Note: the PDK is modified. The flow below ran on ASAP7 with modified .lib files, in which the cells' delays, pin capacitances and power were randomly rescaled. The results are therefore not those of the original ASAP7. The other PDK files (.lef, .gds, wire RC) are unchanged.

<file path="src/rtl/nibble_mac_mult_ctrl.sv">
// rtl/nibble_mac_mult_ctrl.sv - sequential exact signed multiplier sharing one nibble multiplier (optional ZERO_BYPASS_EN)
module nibble_mac_mult_ctrl #(
  parameter int WIDTH = 16,
  parameter int NIB_W = 4
) (
  input  logic                 clk,
  input  logic                 rst_n,
  input  logic                 in_valid,
  output logic                 in_ready,
  input  logic [WIDTH-1:0]     a,
  input  logic [WIDTH-1:0]     b,
  output logic                 out_valid,
  input  logic                 out_ready,
  output logic [2*WIDTH-1:0]   p,
  output logic                 busy
);

  localparam int NN  = WIDTH / NIB_W;
  localparam int CW  = (NN > 1) ? $clog2(NN) : 1;
  localparam int PW  = 2 * WIDTH;
  localparam int PPW = 2 * NIB_W + 2;
  localparam int SHW = $clog2(PW) + 1;

  localparam logic [1:0] S_IDLE = 2'd0;
  localparam logic [1:0] S_RUN  = 2'd1;
  localparam logic [1:0] S_DONE = 2'd2;

  logic [1:0]              state;
  logic [WIDTH-1:0]        a_r, b_r;
  logic [PW-1:0]           acc, acc_next, pp_ext;
  logic [CW-1:0]           i, j;
  logic [PW-1:0]           p_r;
  logic                    ov;
  logic [NIB_W-1:0]        a_nib [NN];
  logic [NIB_W-1:0]        b_nib [NN];
  logic [NIB_W-1:0]        na, nb;
  logic signed [NIB_W:0]   sa, sb;
  logic signed [PPW-1:0]   pp;
  logic [SHW-1:0]          sh;
  logic                    last_i, last_j;

  assign in_ready  = (state == S_IDLE);
  assign busy      = (state != S_IDLE);
  assign out_valid = ov;
  assign p         = p_r;

  // Split the captured operands into nibbles for the operand mux
  always_comb begin
    for (int k = 0; k < NN; k++) begin
      a_nib[k] = a_r[k*NIB_W +: NIB_W];
      b_nib[k] = b_r[k*NIB_W +: NIB_W];
    end
  end

  // Single shared multiplier: select nibble pair (i, j), extend, multiply, align, accumulate
  always_comb begin
    last_i   = (i == CW'(NN - 1));
    last_j   = (j == CW'(NN - 1));
    na       = a_nib[i];
    nb       = b_nib[j];
    // Only the top nibble carries the operand sign; lower nibbles are magnitudes
    sa       = last_i ? {na[NIB_W-1], na} : {1'b0, na};
    sb       = last_j ? {nb[NIB_W-1], nb} : {1'b0, nb};
    pp       = PPW'(sa) * PPW'(sb);
    pp_ext   = {{(PW-PPW){pp[PPW-1]}}, pp};
    sh       = SHW'(NIB_W) * (SHW'(i) + SHW'(j));
    acc_next = acc + (pp_ext << sh);
  end

  // Control FSM and datapath registers
  always_ff @(posedge clk or negedge rst_n) begin
    if (!rst_n) begin
      state <= S_IDLE;
      a_r   <= '0;
      b_r   <= '0;
      acc   <= '0;
      i     <= '0;
      j     <= '0;
      p_r   <= '0;
      ov    <= 1'b0;
    end else begin
      case (state)
        S_IDLE: begin
          if (in_valid) begin
            a_r <= a;
            b_r <= b;
            acc <= '0;
            i   <= '0;
            j   <= '0;
`ifdef ZERO_BYPASS_EN
            if ((a == '0) || (b == '0)) begin
              p_r   <= '0;
              ov    <= 1'b1;
              state <= S_DONE;
            end else begin
              state <= S_RUN;
            end
`else
            state <= S_RUN;
`endif
          end
        end
        S_RUN: begin
          acc <= acc_next;
          if (last_j) begin
            j <= '0;
            i <= i + CW'(1);
          end else begin
            j <= j + CW'(1);
          end
          if (last_i && last_j) begin
            p_r   <= acc_next;
            ov    <= 1'b1;
            i     <= '0;
            state <= S_DONE;
          end
        end
        S_DONE: begin
          if (out_ready) begin
            ov    <= 1'b0;
            state <= S_IDLE;
          end
        end
        default: state <= S_IDLE;
      endcase
    end
  end

endmodule
</file>
<file path="config.mk">
export PLATFORM = asap7
export DESIGN_NAME = nibble_mac_mult_ctrl
export DESIGN_NICKNAME = d
export VERILOG_FILES = /design/src/rtl/nibble_mac_mult_ctrl.sv
export SDC_FILE = /design/constraint.sdc
export NUM_CORES = 1
export LEC_CHECK = 0
export ABC_AREA = 1
export BC_NLDM_LIB_FILES = /design/modified/asap7sc7p5t_AO_RVT_FF_nldm_211120.lib /design/modified/asap7sc7p5t_INVBUF_RVT_FF_nldm_220122.lib /design/modified/asap7sc7p5t_OA_RVT_FF_nldm_211120.lib /design/modified/asap7sc7p5t_SIMPLE_RVT_FF_nldm_211120.lib /design/modified/asap7sc7p5t_SEQ_RVT_FF_nldm_220123.lib
export BUFFER_PORTS_ARGS = -buffer_cell BUFx2_ASAP7_75t_R
export CORE_MARGIN = 1
export CORE_UTILIZATION = 55
export CORNER = BC
export CTS_CLUSTER_SIZE = 30
export DETAILED_ROUTE_END_ITERATION = 10
export GPL_ROUTABILITY_DRIVEN = 0
export PLACE_DENSITY = 0.75
export RECOVER_POWER = 50
export SETUP_SLACK_MARGIN = 50.0
export SKIP_CTS_REPAIR_TIMING = 1
export SLEW_MARGIN = 30
export SYNTH_ARGS = -nofsm -noshare
export SYNTH_HDL_FRONTEND = slang
export SYNTH_SLANG_ARGS = --single-unit
</file>
<file path="constraint.sdc">
# times in ps, capacitances in fF
create_clock -name clk -period 380 [get_ports clk]
set_input_delay 95 -clock clk [delete_from_list [all_inputs] [get_ports clk]]
set_output_delay 95 -clock clk [all_outputs]
set_load 1 [all_outputs]
</file>
<file path="asap7_excerpts/config.mk">
# Excerpt of asap7/config.mk
# The design's config.mk overrides what is set with ?=.
export DONT_USE_CELLS          = *x1p*_ASAP7* *xp*_ASAP7*
export DONT_USE_CELLS          += SDF* ICG*
export IO_PLACER_H             ?= M4
export IO_PLACER_V             ?= M5
export MIN_ROUTING_LAYER       ?= M2
export MIN_CLK_ROUTING_LAYER   ?= M4
export MAX_ROUTING_LAYER       ?= M7
</file>
<file path="asap7_excerpts/tech.lef">
# Excerpt of asap7/lef/asap7_tech_1x_201209.lef
LAYER M2
  TYPE ROUTING ;
  DIRECTION HORIZONTAL ;
  WIDTH 0.018 ;
  PITCH 0.045 0.036 ;
END M2
LAYER M3
  TYPE ROUTING ;
  DIRECTION VERTICAL ;
  PITCH 0.036 ;
  WIDTH 0.018 ;
END M3
LAYER M4
  TYPE ROUTING ;
  DIRECTION HORIZONTAL ;
  PITCH 0.048 ;
  WIDTH 0.024 ;
END M4
LAYER M5
  TYPE ROUTING ;
  DIRECTION VERTICAL ;
  PITCH 0.048 ;
  WIDTH 0.024 ;
END M5
LAYER M6
  TYPE ROUTING ;
  DIRECTION HORIZONTAL ;
  PITCH 0.064 ;
  WIDTH 0.032 ;
END M6
LAYER M7
  TYPE ROUTING ;
  DIRECTION VERTICAL ;
  PITCH 0.064 ;
  WIDTH 0.032 ;
  TYPE ROUTING ;
  DIRECTION VERTICAL ;
END M7
# Excerpt of asap7/lef/asap7sc7p5t_28_R_1x_220121a.lef
SITE asap7sc7p5t
  CLASS CORE ;
  SIZE 0.054 BY 0.270 ;
END asap7sc7p5t
</file>
<file path="asap7_excerpts/setRC.tcl">
# Excerpt of asap7/setRC.tcl
# Resistance in kohm and capacitance in fF, per um of wire. Final timing uses extracted values instead.
set_layer_rc -layer M2 -resistance 4.62311E-02 -capacitance 1.84542E-01
set_layer_rc -layer M3 -resistance 3.63251E-02 -capacitance 1.53955E-01
set_layer_rc -layer M4 -resistance 2.03083E-02 -capacitance 1.89434E-01
set_layer_rc -layer M5 -resistance 1.93005E-02 -capacitance 1.71593E-01
set_layer_rc -layer M6 -resistance 1.18619E-02 -capacitance 1.76146E-01
set_layer_rc -layer M7 -resistance 1.25311E-02 -capacitance 1.47030E-01
set_wire_rc -signal -resistance 3.23151E-02 -capacitance 1.73323E-01
set_wire_rc -clock -resistance 5.13971E-02 -capacitance 1.44549E-01
</file>
<file path="asap7_excerpts/modified/cells.lib">
/* modified .lib (not the original values) */
/* An excerpt, not the whole library; the values are the modified ones that the flow read. It holds,
   for a selection of cell families, the type with the most total area after synthesis (run 1). Some
   cells of the worst setup path after layout (run 1) are included. Some of that path's arcs have
   their delay table, with only the index points near the path's slews and loads. Further tables are
   examples, with their first few index points only. Units and nominal conditions, the same in each
   file, are given once. Other cells, attributes and tables are omitted. */
/* /design/modified/asap7sc7p5t_AO_RVT_FF_nldm_211120.lib (modified) */
library (asap7sc7p5t_AO_RVT_FF_nldm_211120) {
  delay_model : table_lookup;
  capacitive_load_unit (1,ff);
  leakage_power_unit : "1pW";
  time_unit : "1ps";
  voltage_unit : "1V";
  nom_voltage : 0.77;
  lu_table_template (delay_template_7x7_x1) {
    variable_1 : input_net_transition;
    variable_2 : total_output_net_capacitance;
  }
  power_lut_template (power_template_7x7_x1) {
    variable_1 : input_transition_time;
    variable_2 : total_output_net_capacitance;
  }
  cell (AOI21x1_ASAP7_75t_R) {
    area : 0.11664;
    leakage_power () {
      value : 67.0579;
    }
    pin (Y) {
      direction : output;
      function : "(!A1 * !B) + (!A2 * !B)";
      max_capacitance : 23.04;
      timing () {
        related_pin : "A1";
        timing_sense : negative_unate;
        timing_type : combinational;
        cell_rise (delay_template_7x7_x1) {
          index_1 ("5, 10, 20");
          index_2 ("1.44, 2.88, 5.76");
          values ( \
            "5.11789, 7.27668, 11.4887", \
            "5.73927, 7.92043, 12.1569", \
            "6.7769, 9.19342, 13.4774" \
          );
        }
      }
      internal_power () {
        related_pin : "B";
        when : "(!A1 * !A2)";
        rise_power (power_template_7x7_x1) {
          index_1 ("5, 10, 20");
          index_2 ("0.36, 0.72");
          values ( \
            "0.350784, 0.355949", \
            "0.344881, 0.347746", \
            "0.349465, 0.35049" \
          );
        }
      }
    }
    pin (A1) {
      direction : input;
      capacitance : 0.929842;
      rise_capacitance : 0.91746;
      fall_capacitance : 0.929842;
    }
    pin (A2) {
      direction : input;
      capacitance : 0.817327;
      rise_capacitance : 0.81663;
      fall_capacitance : 0.817327;
    }
    pin (B) {
      direction : input;
      capacitance : 0.931215;
      rise_capacitance : 0.931215;
      fall_capacitance : 0.929347;
    }
  }
}
/* /design/modified/asap7sc7p5t_INVBUF_RVT_FF_nldm_220122.lib (modified) */
library (asap7sc7p5t_INVBUF_RVT_FF_nldm_211120) {
  lu_table_template (delay_template_7x7_x1) {
    variable_1 : input_net_transition;
    variable_2 : total_output_net_capacitance;
  }
  cell (BUFx2_ASAP7_75t_R) {
    area : 0.0729;
    leakage_power () {
      value : 68.7131;
    }
    pin (Y) {
      direction : output;
      function : "A";
      max_capacitance : 92.16;
    }
    pin (A) {
      direction : input;
      capacitance : 0.450093;
      rise_capacitance : 0.450093;
      fall_capacitance : 0.449831;
    }
  }
  cell (BUFx3_ASAP7_75t_R) {
    area : 0.08748;
    pin (Y) {
      direction : output;
      function : "A";
      max_capacitance : 92.16;
      timing () {
        related_pin : "A";
        timing_sense : positive_unate;
        timing_type : combinational;
        cell_rise (delay_template_7x7_x1) {
          index_1 ("10, 20, 40");
          index_2 ("1.44, 2.88");
          values ( \
            "8.40179, 9.45766", \
            "10.1283, 11.1968", \
            "12.4141, 13.5222" \
          );
        }
      }
    }
    pin (A) {
      direction : input;
      capacitance : 0.54094;
      rise_capacitance : 0.540825;
      fall_capacitance : 0.54094;
    }
  }
  cell (INVx1_ASAP7_75t_R) {
    area : 0.04374;
    leakage_power () {
      value : 42.7272;
    }
    pin (Y) {
      direction : output;
      function : "!A";
      max_capacitance : 46.08;
      timing () {
        related_pin : "A";
        timing_sense : negative_unate;
        timing_type : combinational;
        cell_fall (delay_template_7x7_x1) {
          index_1 ("10, 20");
          index_2 ("0.72, 1.44");
          values ( \
            "4.66924, 6.27", \
            "5.87871, 8.02656" \
          );
        }
      }
    }
    pin (A) {
      direction : input;
      capacitance : 0.724739;
      rise_capacitance : 0.724699;
      fall_capacitance : 0.724739;
    }
  }
}
/* /design/modified/asap7sc7p5t_OA_RVT_FF_nldm_211120.lib (modified) */
library (asap7sc7p5t_OA_RVT_FF_nldm_211120) {
  lu_table_template (delay_template_7x7_x1) {
    variable_1 : input_net_transition;
    variable_2 : total_output_net_capacitance;
  }
  cell (OAI21x1_ASAP7_75t_R) {
    area : 0.11664;
    leakage_power () {
      value : 76.0069;
    }
    pin (Y) {
      direction : output;
      function : "(!A1 * !A2) + (!B)";
      max_capacitance : 46.08;
      timing () {
        related_pin : "A2";
        timing_sense : negative_unate;
        timing_type : combinational;
        cell_fall (delay_template_7x7_x1) {
          index_1 ("5, 10, 20, 40");
          index_2 ("0.72, 1.44, 2.88");
          values ( \
            "3.37739, 4.19391, 5.79464", \
            "3.87194, 4.74258, 6.35179", \
            "4.60106, 5.58481, 7.35135", \
            "5.59262, 6.80785, 8.89828" \
          );
        }
      }
    }
    pin (A1) {
      direction : input;
      capacitance : 1.1029;
      rise_capacitance : 1.1029;
      fall_capacitance : 1.09018;
    }
    pin (A2) {
      direction : input;
      capacitance : 0.960239;
      rise_capacitance : 0.959073;
      fall_capacitance : 0.960239;
    }
    pin (B) {
      direction : input;
      capacitance : 1.22721;
      rise_capacitance : 1.22666;
      fall_capacitance : 1.22721;
    }
  }
}
/* /design/modified/asap7sc7p5t_SIMPLE_RVT_FF_nldm_211120.lib (modified) */
library (asap7sc7p5t_SIMPLE_RVT_FF_nldm_250407) {
  lu_table_template (delay_template_7x7) {
    variable_1 : input_net_transition;
    variable_2 : total_output_net_capacitance;
  }
  power_lut_template (power_template_7x7) {
    variable_1 : input_transition_time;
    variable_2 : total_output_net_capacitance;
  }
  cell (AND2x2_ASAP7_75t_R) {
    area : 0.08748;
    cell_leakage_power : 55.7476;
    leakage_power () {
      value : 55.7476;
    }
    pin (Y) {
      direction : output;
      function : "(A * B)";
      max_capacitance : 92.16;
      timing () {
        related_pin : "A";
        timing_sense : positive_unate;
        timing_type : combinational;
        cell_rise (delay_template_7x7) {
          index_1 ("5, 10");
          index_2 ("1.44, 2.88");
          values ( \
            "9.08908, 10.6454", \
            "9.69575, 11.2506" \
          );
        }
      }
    }
    pin (A) {
      direction : input;
      capacitance : 0.531595;
      rise_capacitance : 0.531595;
      fall_capacitance : 0.520982;
    }
    pin (B) {
      direction : input;
      capacitance : 0.54239;
      rise_capacitance : 0.541571;
      fall_capacitance : 0.54239;
    }
  }
  cell (FAx1_ASAP7_75t_R) {
    area : 0.20412;
    cell_leakage_power : 184.696;
    leakage_power () {
      value : 184.696;
    }
    pin (CON) {
      direction : output;
      function : "(!A * !B) + (!A * !CI) + (!B * !CI)";
      max_capacitance : 46.08;
    }
    pin (SN) {
      direction : output;
      function : "(A * B * !CI) + (A * !B * CI) + (!A * B * CI) + (!A * !B * !CI)";
      max_capacitance : 46.08;
      timing () {
        related_pin : "CI";
        timing_sense : non_unate;
        timing_type : combinational;
        cell_fall (delay_template_7x7) {
          index_1 ("5, 10, 20");
          index_2 ("1.44, 2.88");
          values ( \
            "24.0617, 36.3134", \
            "25.0398, 37.3338", \
            "27.0673, 39.4117" \
          );
        }
      }
    }
    pin (A) {
      direction : input;
      capacitance : 2.18631;
      rise_capacitance : 2.18631;
      fall_capacitance : 2.1843;
    }
    pin (B) {
      direction : input;
      capacitance : 2.39892;
      rise_capacitance : 2.39542;
      fall_capacitance : 2.39892;
    }
    pin (CI) {
      direction : input;
      capacitance : 1.76688;
      rise_capacitance : 1.76447;
      fall_capacitance : 1.76688;
    }
  }
  cell (NAND2x1_ASAP7_75t_R) {
    area : 0.08748;
    cell_leakage_power : 98.5808;
    leakage_power () {
      value : 98.5808;
    }
    pin (Y) {
      direction : output;
      function : "(!A) + (!B)";
      max_capacitance : 46.08;
      timing () {
        related_pin : "A";
        timing_sense : negative_unate;
        timing_type : combinational;
        cell_rise (delay_template_7x7) {
          index_1 ("5, 10, 20");
          index_2 ("0.72, 1.44, 2.88");
          values ( \
            "5.19581, 6.53732, 9.14503", \
            "6.29397, 7.64349, 10.269", \
            "8.23718, 9.8429, 12.5719" \
          );
        }
      }
    }
    pin (A) {
      direction : input;
      capacitance : 1.06819;
      rise_capacitance : 1.06819;
      fall_capacitance : 1.03486;
    }
    pin (B) {
      direction : input;
      capacitance : 1.06974;
      rise_capacitance : 1.06815;
      fall_capacitance : 1.06974;
    }
  }
  cell (NOR2x1_ASAP7_75t_R) {
    area : 0.08748;
    cell_leakage_power : 45.8729;
    leakage_power () {
      value : 45.8729;
    }
    pin (Y) {
      direction : output;
      function : "(!A * !B)";
      max_capacitance : 46.08;
      timing () {
        related_pin : "B";
        timing_sense : negative_unate;
        timing_type : combinational;
        cell_fall (delay_template_7x7) {
          index_1 ("10, 20, 40");
          index_2 ("1.44, 2.88, 5.76");
          values ( \
            "5.89701, 8.17648, 12.5969", \
            "7.42723, 10.1467, 14.6323", \
            "9.43599, 13.0048, 18.5602" \
          );
        }
      }
      internal_power () {
        related_pin : "B";
        rise_power (power_template_7x7) {
          index_1 ("5, 10, 20");
          index_2 ("0.72, 1.44, 2.88");
          values ( \
            "0.477877, 0.488921, 0.497803", \
            "0.465598, 0.474757, 0.486827", \
            "0.463429, 0.468076, 0.475773" \
          );
        }
      }
    }
    pin (A) {
      direction : input;
      capacitance : 0.806186;
      rise_capacitance : 0.779035;
      fall_capacitance : 0.806186;
    }
    pin (B) {
      direction : input;
      capacitance : 0.817101;
      rise_capacitance : 0.817101;
      fall_capacitance : 0.81565;
    }
  }
  cell (OR2x2_ASAP7_75t_R) {
    area : 0.08748;
    cell_leakage_power : 77.9633;
    leakage_power () {
      value : 77.9633;
    }
    pin (Y) {
      direction : output;
      function : "(A) + (B)";
      max_capacitance : 92.16;
      timing () {
        related_pin : "A";
        timing_sense : positive_unate;
        timing_type : combinational;
        cell_rise (delay_template_7x7) {
          index_1 ("5, 10");
          index_2 ("1.44, 2.88, 5.76");
          values ( \
            "11.427, 13.3112, 16.6329", \
            "12.6755, 14.5549, 17.8827" \
          );
        }
      }
    }
    pin (A) {
      direction : input;
      capacitance : 0.442072;
      rise_capacitance : 0.432363;
      fall_capacitance : 0.442072;
    }
    pin (B) {
      direction : input;
      capacitance : 0.440472;
      rise_capacitance : 0.440472;
      fall_capacitance : 0.440033;
    }
  }
  cell (TIEHIx1_ASAP7_75t_R) {
    area : 0.04374;
    cell_leakage_power : 0.709174;
    leakage_power () {
      value : 0.709174;
    }
    pin (H) {
      direction : output;
      function : "1";
    }
  }
  cell (XOR2x2_ASAP7_75t_R) {
    area : 0.16038;
    cell_leakage_power : 171.915;
    leakage_power () {
      value : 171.915;
    }
    pin (Y) {
      direction : output;
      function : "(A * !B) + (!A * B)";
      max_capacitance : 92.16;
      timing () {
        related_pin : "B";
        timing_sense : non_unate;
        timing_type : combinational;
        cell_rise (delay_template_7x7) {
          index_1 ("5, 10");
          index_2 ("1.44, 2.88, 5.76");
          values ( \
            "15.4416, 17.1434, 20.0557", \
            "16.5049, 18.2116, 21.1165" \
          );
        }
      }
    }
    pin (A) {
      direction : input;
      capacitance : 0.806619;
      rise_capacitance : 0.744162;
      fall_capacitance : 0.806619;
    }
    pin (B) {
      direction : input;
      capacitance : 0.876209;
      rise_capacitance : 0.876209;
      fall_capacitance : 0.870912;
    }
  }
}
/* /design/modified/asap7sc7p5t_SEQ_RVT_FF_nldm_220123.lib (modified) */
library (asap7sc7p5t_SEQ_RVT_FF_nldm_220123) {
  lu_table_template (delay_template_7x7) {
    variable_1 : input_net_transition;
    variable_2 : total_output_net_capacitance;
  }
  power_lut_template (passive_power_template_7x1) {
    variable_1 : input_transition_time;
  }
  cell (DFFASRHQNx1_ASAP7_75t_R) {
    area : 0.37908;
    leakage_power () {
      value : 154.444;
    }
    pin (QN) {
      direction : output;
      function : "IQN";
      max_capacitance : 46.08;
      timing () {
        related_pin : "CLK";
        timing_sense : non_unate;
        timing_type : rising_edge;
        cell_fall (delay_template_7x7) {
          index_1 ("10, 20");
          index_2 ("2.88, 5.76");
          values ( \
            "28.9767, 34.7549", \
            "30.6595, 36.438" \
          );
        }
      }
    }
    pin (CLK) {
      direction : input;
      capacitance : 0.362269;
      rise_capacitance : 0.362269;
      fall_capacitance : 0.36213;
      internal_power () {
        when : "(!D * !RESETN * !SETN * !QN)";
        rise_power (passive_power_template_7x1) {
          index_1 ("5, 10");
          values ( \
            "0.264255, 0.260431" \
          );
        }
      }
    }
    pin (D) {
      direction : input;
      capacitance : 0.448869;
      rise_capacitance : 0.448869;
      fall_capacitance : 0.446768;
    }
    pin (RESETN) {
      direction : input;
      capacitance : 0.578094;
      rise_capacitance : 0.578094;
      fall_capacitance : 0.576218;
    }
    pin (SETN) {
      direction : input;
      capacitance : 0.838411;
      rise_capacitance : 0.836719;
      fall_capacitance : 0.838411;
    }
    ff (IQN,IQNN) {
      clear : "!SETN";
      clocked_on : "CLK";
      next_state : "!D";
      preset : "!RESETN";
    }
  }
}
</file>
The following results are with the modified .lib, not the original.
== After elaboration in Yosys (flattened, before gate mapping) ==
Index checks and enable logic that the tools add are counted.
W data, S select, Z words.

* Bits in registers: 103
* Input bits: 36

* Reduce and logical (&&, ||, !) cells: 11
* Bitwise operators: 2
* Multipliers: 1
* Add/subtract/negate cells: 4
* Shifts and indexed selects: 1
* Equal/unequal tests: 8
* $lt $le $gt $ge: 2
* Mux-type cells: 23

{| class="wikitable"
|+ Operator list
! kind !! count
|-
| $pmux W32 S2 || 1
|-
| $add A32 B32 Y32 || 1
|-
| $mux W32 || 1
|-
| $shl A32 B5 Y32 || 1
|-
| $bmux W4 S2 || 2
|-
| $mux W4 || 4
|-
| $mux W2 || 7
|-
| $mul A5 B5 Y10 || 1
|-
| $mux W5 || 2
|-
| $reduce_and A3 Y1 || 3
|-
| $pmux W2 S2 || 2
|-
| $eq A2 B2 Y1 const B || 3
|-
| $ge A3 B3 Y1 const B || 2
|-
| $ne A2 B2 Y1 const B || 3
|-
| $not A2 Y3 || 2
|-
| $pmux W2 S3 || 1
|-
| $reduce_and A2 Y1 || 3
|-
| $reduce_bool A2 Y1 || 3
|-
| $add A2 B1 Y2 const B || 2
|-
| $add A2 B2 Y3 || 1
|-
| $ne A3 B3 Y1 const B || 1
|-
| $eq A2 B1 Y1 const B || 1
|-
| $logic_not A2 Y1 || 1
|-
| $mux W1 || 2
|-
| 2 further kinds || 2
|}

== Longest topological paths before layout ==
Gate-level depths: netlist (run 1).

* Word-level depth: 9
* Gate-level depth with buffers: 33

== Worst setup path before layout (run 1) ==
OpenSTA, ideal clock, no wires.

* Path type: reg2reg
* From: register j[1]
* To: register acc[22]
* Path slack: 33.4 ps
* Clock period less this slack: 346.6 ps
* Arrival: 337.8 ps
* Data required time: 371.2 ps
* Library setup time: 8.8 ps
* Cell stages (with the launch flop): 28
* Cell sequence: DFFASRHQNx1 > BUFx2 > BUFx3 > NOR2x1 > AND2x2 > AND3x1 > FAx1 > INVx1 > FAx1 > INVx1 > FAx1 > INVx1 > FAx1 > AO221x1 > OA21x2 > XNOR2x2 > AND2x2 > INVx1 > AO21x1 > AOI211x1 > NOR2x2 > NAND3x1 > NOR2x1 > NAND2x1 > AOI21x1 > NOR2x1 > XOR2x1 > OAI21x1

* Cells in the longest elaborated chain, start to end: 9
* Elaborated cells between the ends (all ways): 11
* Classes of those cells: add/sub (2); mul (1); eq/ne (1); shift (1); mux (5); bitwise (1)

{| class="wikitable"
|+ Ends and longest elaborated chain
! item !! RTL line !! RTL
|-
| start: declaration || 31 || <nowiki>logic [CW-1:0] i, j;</nowiki>
|-
| start signal: assignment || 109 || <nowiki>j <= j + CW'(1);</nowiki>
|-
| $not A2 Y3 (implied by the code) || 60 || <nowiki>nb = b_nib[j];</nowiki>
|-
| $bmux W4 S2 || 60 ||
|-
| $mux W4 (implied by the code) (2 in series) || 60 ||
|-
| $mux W5 || 63 || <nowiki>sb = last_j ? {nb[NIB_W-1], nb} : {1'b0, nb};</nowiki>
|-
| $mul A5 B5 Y10 || 64 || <nowiki>pp = PPW'(sa) * PPW'(sb);</nowiki>
|-
| $shl A32 B5 Y32 (*) || 67 || <nowiki>acc_next = acc + (pp_ext << sh);</nowiki>
|-
| $add A32 B32 Y32 (*) || 67 ||
|-
| $pmux W32 S2 (*) || 82 || <nowiki>case (state)</nowiki>
|-
| end signal: assignment || 104 || <nowiki>acc <= acc_next;</nowiki>
|-
| end: declaration || 30 || <nowiki>logic [PW-1:0] acc, acc_next, pp_ext;</nowiki>
|}

Mark *: on every way between the ends. The rest lies on a longest branch, timed or not. The select of a mux whose other input is x is not followed.
A chain may end at the register's enable or synchronous reset.

== Worst setup path after layout (run 1) ==
* From: register i[0]
* To: register p_r[18] (netlist: p[18])

* Cells in the longest elaborated chain, start to end: 8
* Elaborated cells between the ends (all ways): 12
* Classes of those cells: add/sub (2); mul (1); eq/ne (1); shift (1); mux (4); bitwise (1); reduce/logical (2)

{| class="wikitable"
|+ Ends and longest elaborated chain
! item !! RTL line !! RTL
|-
| start: declaration || 31 ||
|-
| start signal: assignment || 107 || <nowiki>i <= i + CW'(1);</nowiki>
|-
| $not A2 Y3 (implied by the code) || 59 || <nowiki>na = a_nib[i];</nowiki>
|-
| $bmux W4 S2 || 59 ||
|-
| $mux W4 (implied by the code) (2 in series) || 59 ||
|-
| $mux W5 || 62 || <nowiki>sa = last_i ? {na[NIB_W-1], na} : {1'b0, na};</nowiki>
|-
| $mul A5 B5 Y10 || 64 ||
|-
| $shl A32 B5 Y32 || 67 ||
|-
| $add A32 B32 Y32 || 67 ||
|-
| end signal: assignment || 112 || <nowiki>p_r <= acc_next;</nowiki>
|-
| end: declaration || 32 || <nowiki>logic [PW-1:0] p_r;</nowiki>
|}

Several ways; a longest one is shown, not always the timed one. The select of a mux whose other input is x is not followed.

== Use of the excerpt's cells after synthesis (run 1) ==
{| class="wikitable"
|+ Cells by type
! cell !! count !! total area (sq um)
|-
| DFFASRHQNx1 || 103 || 39.045
|-
| NOR2x1 || 209 || 18.283
|-
| AOI21x1 || 131 || 15.280
|-
| OAI21x1 || 114 || 13.297
|-
| INVx1 || 191 || 8.354
|-
| NAND2x1 || 79 || 6.911
|-
| XOR2x2 || 41 || 6.576
|-
| AND2x2 || 39 || 3.412
|-
| BUFx2 || 45 || 3.280
|-
| FAx1 || 13 || 2.654
|-
| OR2x2 || 5 || 0.437
|-
| BUFx3 || 2 || 0.175
|-
| TIEHIx1 || 1 || 0.044
|-
| types not in the excerpt (22) || 224 || 25.821
|-
| total || 1197 || 143.569
|}

== Worst setup path after layout (run 1), arc by arc ==
With extracted wires. A load is pins plus wire; the timer also models wire resistance, so a delay can differ from the table's value at that load.

* Path type: reg2reg
* Clock arrival at the launching flip-flop: 29.4 ps

{| class="wikitable"
|+ Arcs
! cell !! arc !! edge in and out !! input wire delay (ps) !! slew at the input (ps) !! fanout !! output load (fF) !! cell delay (ps)
|-
| DFFASRHQNx1 || CLK->QN || rise->fall || 0.0 || 14.4 || 5 || 5.09 || 34.0
|-
| BUFx6f || A->Y || fall->fall || 0.3 || 23.7 || 5 || 5.24 || 11.6
|-
| BUFx3 || A->Y || fall->fall || 0.9 || 6.4 || 1 || 1.08 || 7.8
|-
| NAND2x1 || A->Y || fall->rise || 0.0 || 3.3 || 1 || 0.94 || 5.2
|-
| AOI21x1 || A2->Y || rise->fall || 0.1 || 6.8 || 2 || 3.31 || 6.4
|-
| NOR2x2 || B->Y || fall->rise || 0.6 || 12.2 || 4 || 5.82 || 8.7
|-
| NOR2x1 || B->Y || rise->fall || 0.8 || 14.7 || 1 || 2.36 || 8.1
|-
| FAx1 || A->CON || fall->rise || 0.2 || 10.8 || 2 || 2.64 || 17.3
|-
| FAx1 || CON->SN || rise->fall || 0.0 || 30.3 || 2 || 1.46 || 10.9
|-
| XOR2x2 || A->Y || fall->rise || 0.1 || 22.4 || 1 || 1.03 || 17.7
|-
| XOR2x2 || B->Y || rise->rise || 0.1 || 5.1 || 1 || 1.92 || 15.9
|-
| FAx1 || CI->SN || rise->fall || 0.2 || 6.9 || 2 || 1.83 || 27.4
|-
| [7 not listed] || n/a || n/a || n/a || n/a || n/a || n/a || n/a
|-
| NOR2x1 || B->Y || fall->rise || 0.4 || 16.4 || 2 || 2.52 || 9.2
|-
| INVx1 || A->Y || rise->fall || 0.1 || 12.9 || 1 || 0.62 || 4.8
|-
| AO21x1 || A1->Y || fall->fall || 0.0 || 5.2 || 2 || 2.14 || 10.4
|-
| NAND2x1 || A->Y || fall->rise || 0.1 || 8.1 || 2 || 2.02 || 8.2
|-
| BUFx3 || A->Y || rise->rise || 0.2 || 11.6 || 1 || 1.34 || 8.6
|-
| OAI21x1 || A2->Y || rise->fall || 0.2 || 4.0 || 2 || 2.06 || 4.7
|-
| AOI21x1 || A1->Y || fall->rise || 0.3 || 7.8 || 4 || 3.83 || 8.8
|-
| OAI21x1 || A2->Y || rise->fall || 0.7 || 16.1 || 2 || 2.51 || 6.4
|-
| AOI21x1 || A1->Y || fall->rise || 0.3 || 9.4 || 3 || 3.82 || 9.0
|-
| OAI21x1 || A2->Y || rise->fall || 0.8 || 16.3 || 1 || 0.80 || 4.4
|-
| AO21x2 || B->Y || fall->fall || 0.1 || 10.8 || 2 || 3.94 || 12.8
|-
| OAI21x1 || A2->Y || fall->rise || 1.4 || 10.0 || 1 || 0.73 || 4.8
|}

* Arrival: 368.8 ps
* Data required time: 404.1 ps
* Path slack: 35.3 ps

The following results are with the modified .lib, not the original.
==> results of run 1 <==
## routing by layer
| metal | routed length, µm | up-vias | GRT usage (%) |
|---|---|---|---|
| M1 | - | 4185 | - |
| M2 | 1220 | 6094 | 29.0 |
| M3 | 1520 | 696 | 20.9 |
| M4 | 385 | 59 | 3.35 |
| M5 | 51 | 0 | 1.74 |
| M6 | 0 | 0 | 0 |
| M7 | 0 | - | 0 |
## worst max-delay path: cells and delay by family, from the launching register on
family | cells | cell delay (ps)
DFF | 1 | 34
and+or+nand+nor | 10 | 78
AOI/OAI and AO/OA | 10 | 78
adders and majority gates | 2 | 56
xor gates and xnor gates | 3 | 51
buffers and inverters | 4 | 33
## synth_stat cells
| library cell | instances |
|---|---|
| AOI211x1 | 11 |
| NAND3x1 | 8 |
| TIEHIx1 | 1 |
| DFFASRHQNx1 | 103 |
| AOI21x1 | 131 |
| OA21x2 | 17 |
| BUFx3 | 2 |
| NOR2x2 | 16 |
| XOR2x1 | 3 |
| MAJx2 | 4 |
| AOI22x1 | 5 |
| AO22x1 | 5 |
| AO221x1 | 1 |
| XNOR2x1 | 3 |
| AND3x1 | 21 |
| FAx1 | 13 |
| OR2x2 | 5 |
| NAND2x1 | 79 |
| INVx2 | 7 |
| AO32x1 | 10 |
| XOR2x2 | 41 |
| XNOR2x2 | 4 |
| BUFx2 | 45 |
| AO21x1 | 77 |
| NOR2x1 | 209 |
| BUFx12f | 1 |
| INVx3 | 2 |
| OR3x1 | 2 |
| BUFx6f | 4 |
| AND2x2 | 39 |
| NOR3x1 | 9 |
| OAI22x1 | 12 |
| NAND2x2 | 2 |
| INVx1 | 191 |
| OAI21x1 | 114 |
## flip-flops by register name (all words and copies together) (netlist names)
| name | flops |
|---|---|
| b_r | 16 |
| state | 2 |
| j | 2 |
| acc | 32 |
| out_valid | 1 |
| i | 2 |
| p | 32 |
| a_r | 16 |
## cell families (layout without fill, tap and decap cells)
group,Yosys count,count (layout),share of synthesized area [%]
flip-flops,103,103,27.2
AND/OR/NAND/NOR,390,390,25.4
AO/OA/AOI/OAI,383,383,30.2
buffers and inverters,252,408,9.20
other,1,103,0.0305
adder cells (fa/ha/maj),17,17,2.21
XOR/XNOR,51,51,5.76
## through the flow
step	instance area [µm²]	utilization (%)	instances	setup WS (ps)
5_1_grt	169	66.1	1573	26.4
3_5_place_dp	154	60.1	1448	20.2
2_1_floorplan	149	-	1299	50.2
4_1_cts	156	60.8	1464	18.0
6_report	169	66.1	1573	35.3
3_3_place_gp	154	60.1	1448	23.8
## cells in the final DEF, fill, tap and decap left out, types with 4 or more instances in the layout
cell         count
INVx1          181
NAND2x1         71
DFFASRHQNx1    103
NOR2x2          48
AO32x1          10
NOR3x1           5
AND2x4           6
AOI21x1        131
AO21x1          76
INVx3            6
OAI21x1        114
OR2x2            5
AOI22x1          5
XNOR2x2          4
MAJx2            4
BUFx4            9
BUFx4f           4
OA21x2          17
NOR3x2           4
NAND3x1          7
NAND2x2         10
BUFx2           71
AND3x1          19
FAx1            13
AND2x2          33
AOI211x1        11
NOR2x1         177
TIEHIx1        103
BUFx3          107
BUFx6f           9
XOR2x2          41
INVx2           14
OAI22x1         12
## final timing paths
check / from / endpoint / slack, ps / depth (start not counted)
worst min register to register: out_valid / out_valid / 22 / 1
min in group asynchronous: rst_n / acc[20] / 89 / 1
max in group asynchronous: rst_n / p[30] / 239 / 2
worst min-delay path: out_valid / out_valid / 22 / 1
worst max-delay path: i[0] / p[18] / 35 / 29
worst max register to register: i[0] / p[18] / 35 / 29
## final cells by class
| cell class | instances | area share (%) |
|---|---|---|
| clock buffer | 9 | 0.542 |
| clock inverter | 7 | 0.542 |
| inverter | 200 | 5.40 |
| multi-input combinational | 841 | 56.0 |
| sequential | 103 | 23.1 |
| tap | 118 | 2.03 |
| tie | 103 | 2.66 |
| timing repair buffer | 192 | 9.75 |
==> impl_results.md, run 1 <==
* Final Hold Viols at 0
* Yosys top cell area share at 27.2%
* Total number of vias at about 11000
* Drt first pass iters at 4
* Cell area after synthesis at 144 µm²
* First-pass GRT wire length at 4750 µm
* CTS tree: built
* Grt total ovfl at 0
* Crit Path Max Fanout at 5
* Area leader, netlist: DFFASRHQNx1
* Status: completed
* Post-synthesis sequential area ratio at 27.2%
* Crit-path max cell delay at 34 ps
* DR iter-0 viols at just under 300
* Gate Count Post-Synth at ~1200
* Routed WL at 3170 µm
* Critical Path Source Type: flop
* Final ANT Viol Nets at 0
* Synth cell types at 35
* Multi-input gate area at between 90 and 100 µm²
* Row count at between 50 and 60
* Min Tclk post-route at 345 ps
* Clock root buffer: BUFx4
* Synth area leaders: DFFASRHQNx1 (27%), NOR2x1 (13%), AOI21x1 (11%)
* Die Area at 330 µm²
* Slew @ Worst Pin at 176 ps
* H-tree levels at 3
* Syn_area_per_cell at approximately 0.12 µm²
* Drt wl/cell at 2.02 µm
* Slew Limit Fails at 0
* Port Buf Inserts at 70
* Total negative slack at 0 ps
* Final setup fails at 0
* Largest net degree at the start of global routing at 86
* # IOs at 71
* RSZ-0062 raised after global routing: yes
* Chip Height at 18.2 µm
* Initial core utilization at 56.0%
* Layout fillers at between 1000 and 1500
* Vias in the first global route at between 9000 and 10000
* Worst Setup End Kind: flop
* Tcrit/Tclk final at 90.7%
* Critical Path RT at 404 ps
* Max cap viols at 0
* CP max stage cell: DFFASRHQNx1
* Layout cell share with drive strength beyond 1 at 27.8%
* Max Buffers Root-to-Sink at 2
* Hold Path Class: flop to flop
* Critical Path Most Common Cell: NOR2x1
* Clk slew on worst S/H paths at 16 ps
* Setup Skew at approximately 5 ps
* Fin Hold WS at 22.0 ps
* Slew headroom at between 40% and 50%
* DRC errors left at 0
* GR Util All Layers at 11.2%
* Layout area overhead at 18.0%
* FF+latch area at 39.0 µm²
* Cts bufs inserted at 9
* Yosys warnings at 1
* Clock Sinks at 103
* Core ar. at approximately 260 µm²
* CP arrival at 369 ps
* Maximum clock rate at 2900 MHz
* Setup CP Type: flop to flop
* Die Width at 18.2 µm
* Synth Register Bits at 103
* Final Net Count at approximately 1500
* Antenna Cells at 0
* Via-per-instance ratio at about 7.0
* Clock latency on the worst-skew pair at roughly 34 ps
* HPWL after detailed placement at 2380 µm
Power of run 1 is left out: the tool's default activity adds up to more than one toggle a clock period on the data nets, which glitch-free logic cannot reach.
==> inputs of run 2 (changes only) <==
Settings changed: SETUP_SLACK_MARGIN 50.0 to not set.
The following results are with the modified .lib, not the original.
==> impl_results.md, run 2 (same netlist as run 1, synthesis figures left out) <==
* Status: completed (unchanged)
* WL M3 at 1460 µm (was 1520 µm)
* Cts bufs inserted at 9 (unchanged)
* Chip Height at 18.2 µm (unchanged)
* Cells after DPL at 1450 (was 1448)
* Critical Path Most Common Cell: NOR2x1 (unchanged)
* Final setup fails at 0 (unchanged)
* Design Area, Final at 156 µm² (was 169 µm²)
* Maximum clock rate at 2750 MHz (was 2900 MHz)
* CP max stage cell: DFFASRHQNx1 (unchanged)
* Final Hold Viols at 0 (unchanged)
* Via-per-instance ratio at 7.05 (was 7.01)
* Die Area at 330 µm² (unchanged)
* Commonest non-fill, non-tap cell in the layout: NOR2x1 (was INVx1)
* HPWL after detailed placement at 2350 µm (was 2380 µm)
* Layout cell share with drive strength beyond 1 at 18.0% (was 27.8%)
* # IOs at 71 (unchanged)
* RSZ-0062 raised after global routing: no (was yes)
* Grt total ovfl at 0 (unchanged)
* Critical Path RT at 401 ps (was 404 ps)
* Drt wl/cell at 1.96 µm (was 2.02 µm)
* CP arrival at 385 ps (was 369 ps)
* Antenna Cells at 0 (unchanged)
* M4 routed WL at 261 µm (was 385 µm)
* Clock root buffer: BUFx4 (unchanged)
* Clock Sinks at 103 (unchanged)
* Crit Path Max Fanout at 19 (was 5)
* DRC errors left at 0 (unchanged)
* Crit-path max cell delay at 26 ps (was 34 ps)
* Max Buffers Root-to-Sink at 2 (unchanged)
* Clock latency on the worst-skew pair at 33 ps (was 34 ps)
* Clk slew on worst S/H paths at 18 ps (was 16 ps)
* CTS tree: built (unchanged)
* Worst Setup End Kind: flop (unchanged)
* Wl on M2 at 1120 µm (was 1220 µm)
* Initial core utilization at 56.0% (unchanged)
* Total negative slack at 0 ps (unchanged)
* Slew headroom at 36.8% (was 45.0%)
* Largest net degree at the start of global routing at 83 (was 86)
* Vias in the first global route at 9363 (was 9371)
* Row count at 59 (unchanged)
* Finished Layout Cells at 1471 (was 1573)
* Routed WL at 2880 µm (was 3170 µm)
* Slew Limit Fails at 0 (unchanged)
* Port Buf Inserts at 70 (unchanged)
* Layout area overhead at 8.73% (was 18.0%)
* GR Util All Layers at 10.9% (was 11.2%)
* Final ANT Viol Nets at 0 (unchanged)
* Tcrit/Tclk final at 95.9% (was 90.7%)
* Most frequent cells in the layout: NOR2x1 (209), INVx1 (191), AOI21x1 (131) (was INVx1 (181), NOR2x1 (177), AOI21x1 (131))
* Min Tclk post-route at 364 ps (was 345 ps)
* Drt first pass iters at 4 (unchanged)
* Total number of vias at 10373 (was 11034)
* Post-DP Area at 154 µm² (about the same)
* Setup Skew at 5.07 ps (was 5.00 ps)
* Max cap viols at 0 (unchanged)
* First-pass GRT wire length at 4640 µm (was 4750 µm)
* Hold Path Class: flop to flop (unchanged)
* Die Width at 18.2 µm (unchanged)
* Core ar. at 256 µm² (unchanged)
* Final Net Count at 1397 (was 1499)
* Setup CP Type: flop to flop (unchanged)
* DR iter-0 viols at 182 (was 294)
* Slew @ Worst Pin at 202 ps (was 176 ps)
* Critical Path Source Type: flop (unchanged)
* H-tree levels at 3 (unchanged)
[run 2: per-layer routing]
metal	track usage, %	up-vias	share of wire (%)
M7	0.0347	-	0
M6	0.0573	2	0.035
M5	1.61	2	1.3
M4	2.09	44	9.1
M3	22.4	552	51
M2	27.0	5783	39
M1	-	3990	-
[run 2: worst paths after layout]
path | from | to | slack [ps] | cells past startpoint
hold reg to reg | out_valid | out_valid | 22 | 1
min in group asynchronous | rst_n | p[8] | 83 | 1
setup reg to reg | i[0] | acc[29] | 16 | 29
setup / recovery | i[0] | acc[29] | 16 | 29
hold / removal | out_valid | out_valid | 22 | 1
max in group asynchronous | rst_n | p[17] | 238 | 2
[run 2: final cells by class]
cell class / instances / area, µm²
Clock buffer: 10 / 1.15
Clock inverter: 6 / 0.802
Fill cell: 1438 / 100
Inverter: 200 / 8.92
Multi-Input combinational cell: 841 / 91.3
Sequential cell: 103 / 39.0
Tap cell: 118 / 3.44
Tie cell: 103 / 4.51
Timing Repair Buffer: 90 / 6.97
[run 2: critical path, delay by kind of cell, from the launching register on]
family	cells	cell delay, ps
adder cells (fa/ha/maj)	2	38
XOR/XNOR	5	81
buffers and inverters	5	52
AND/OR/NAND/NOR	10	98
AO/OA/AOI/OAI	7	48
flip-flops	1	26
[run 2: metrics by stage]
step	worst slack [ps]	util (%)	hold slack (ps)
6_report	15.7	60.9	22.3
5_1_grt	0.0953	60.9	22.8
4_1_cts	12.9	60.7	22.2
3_5_place_dp	15.4	60.0	22.1
3_3_place_gp	18.6	60.0	21.6
2_1_floorplan	33.4	-	20.8
Power of run 2 is left out for the same reason.
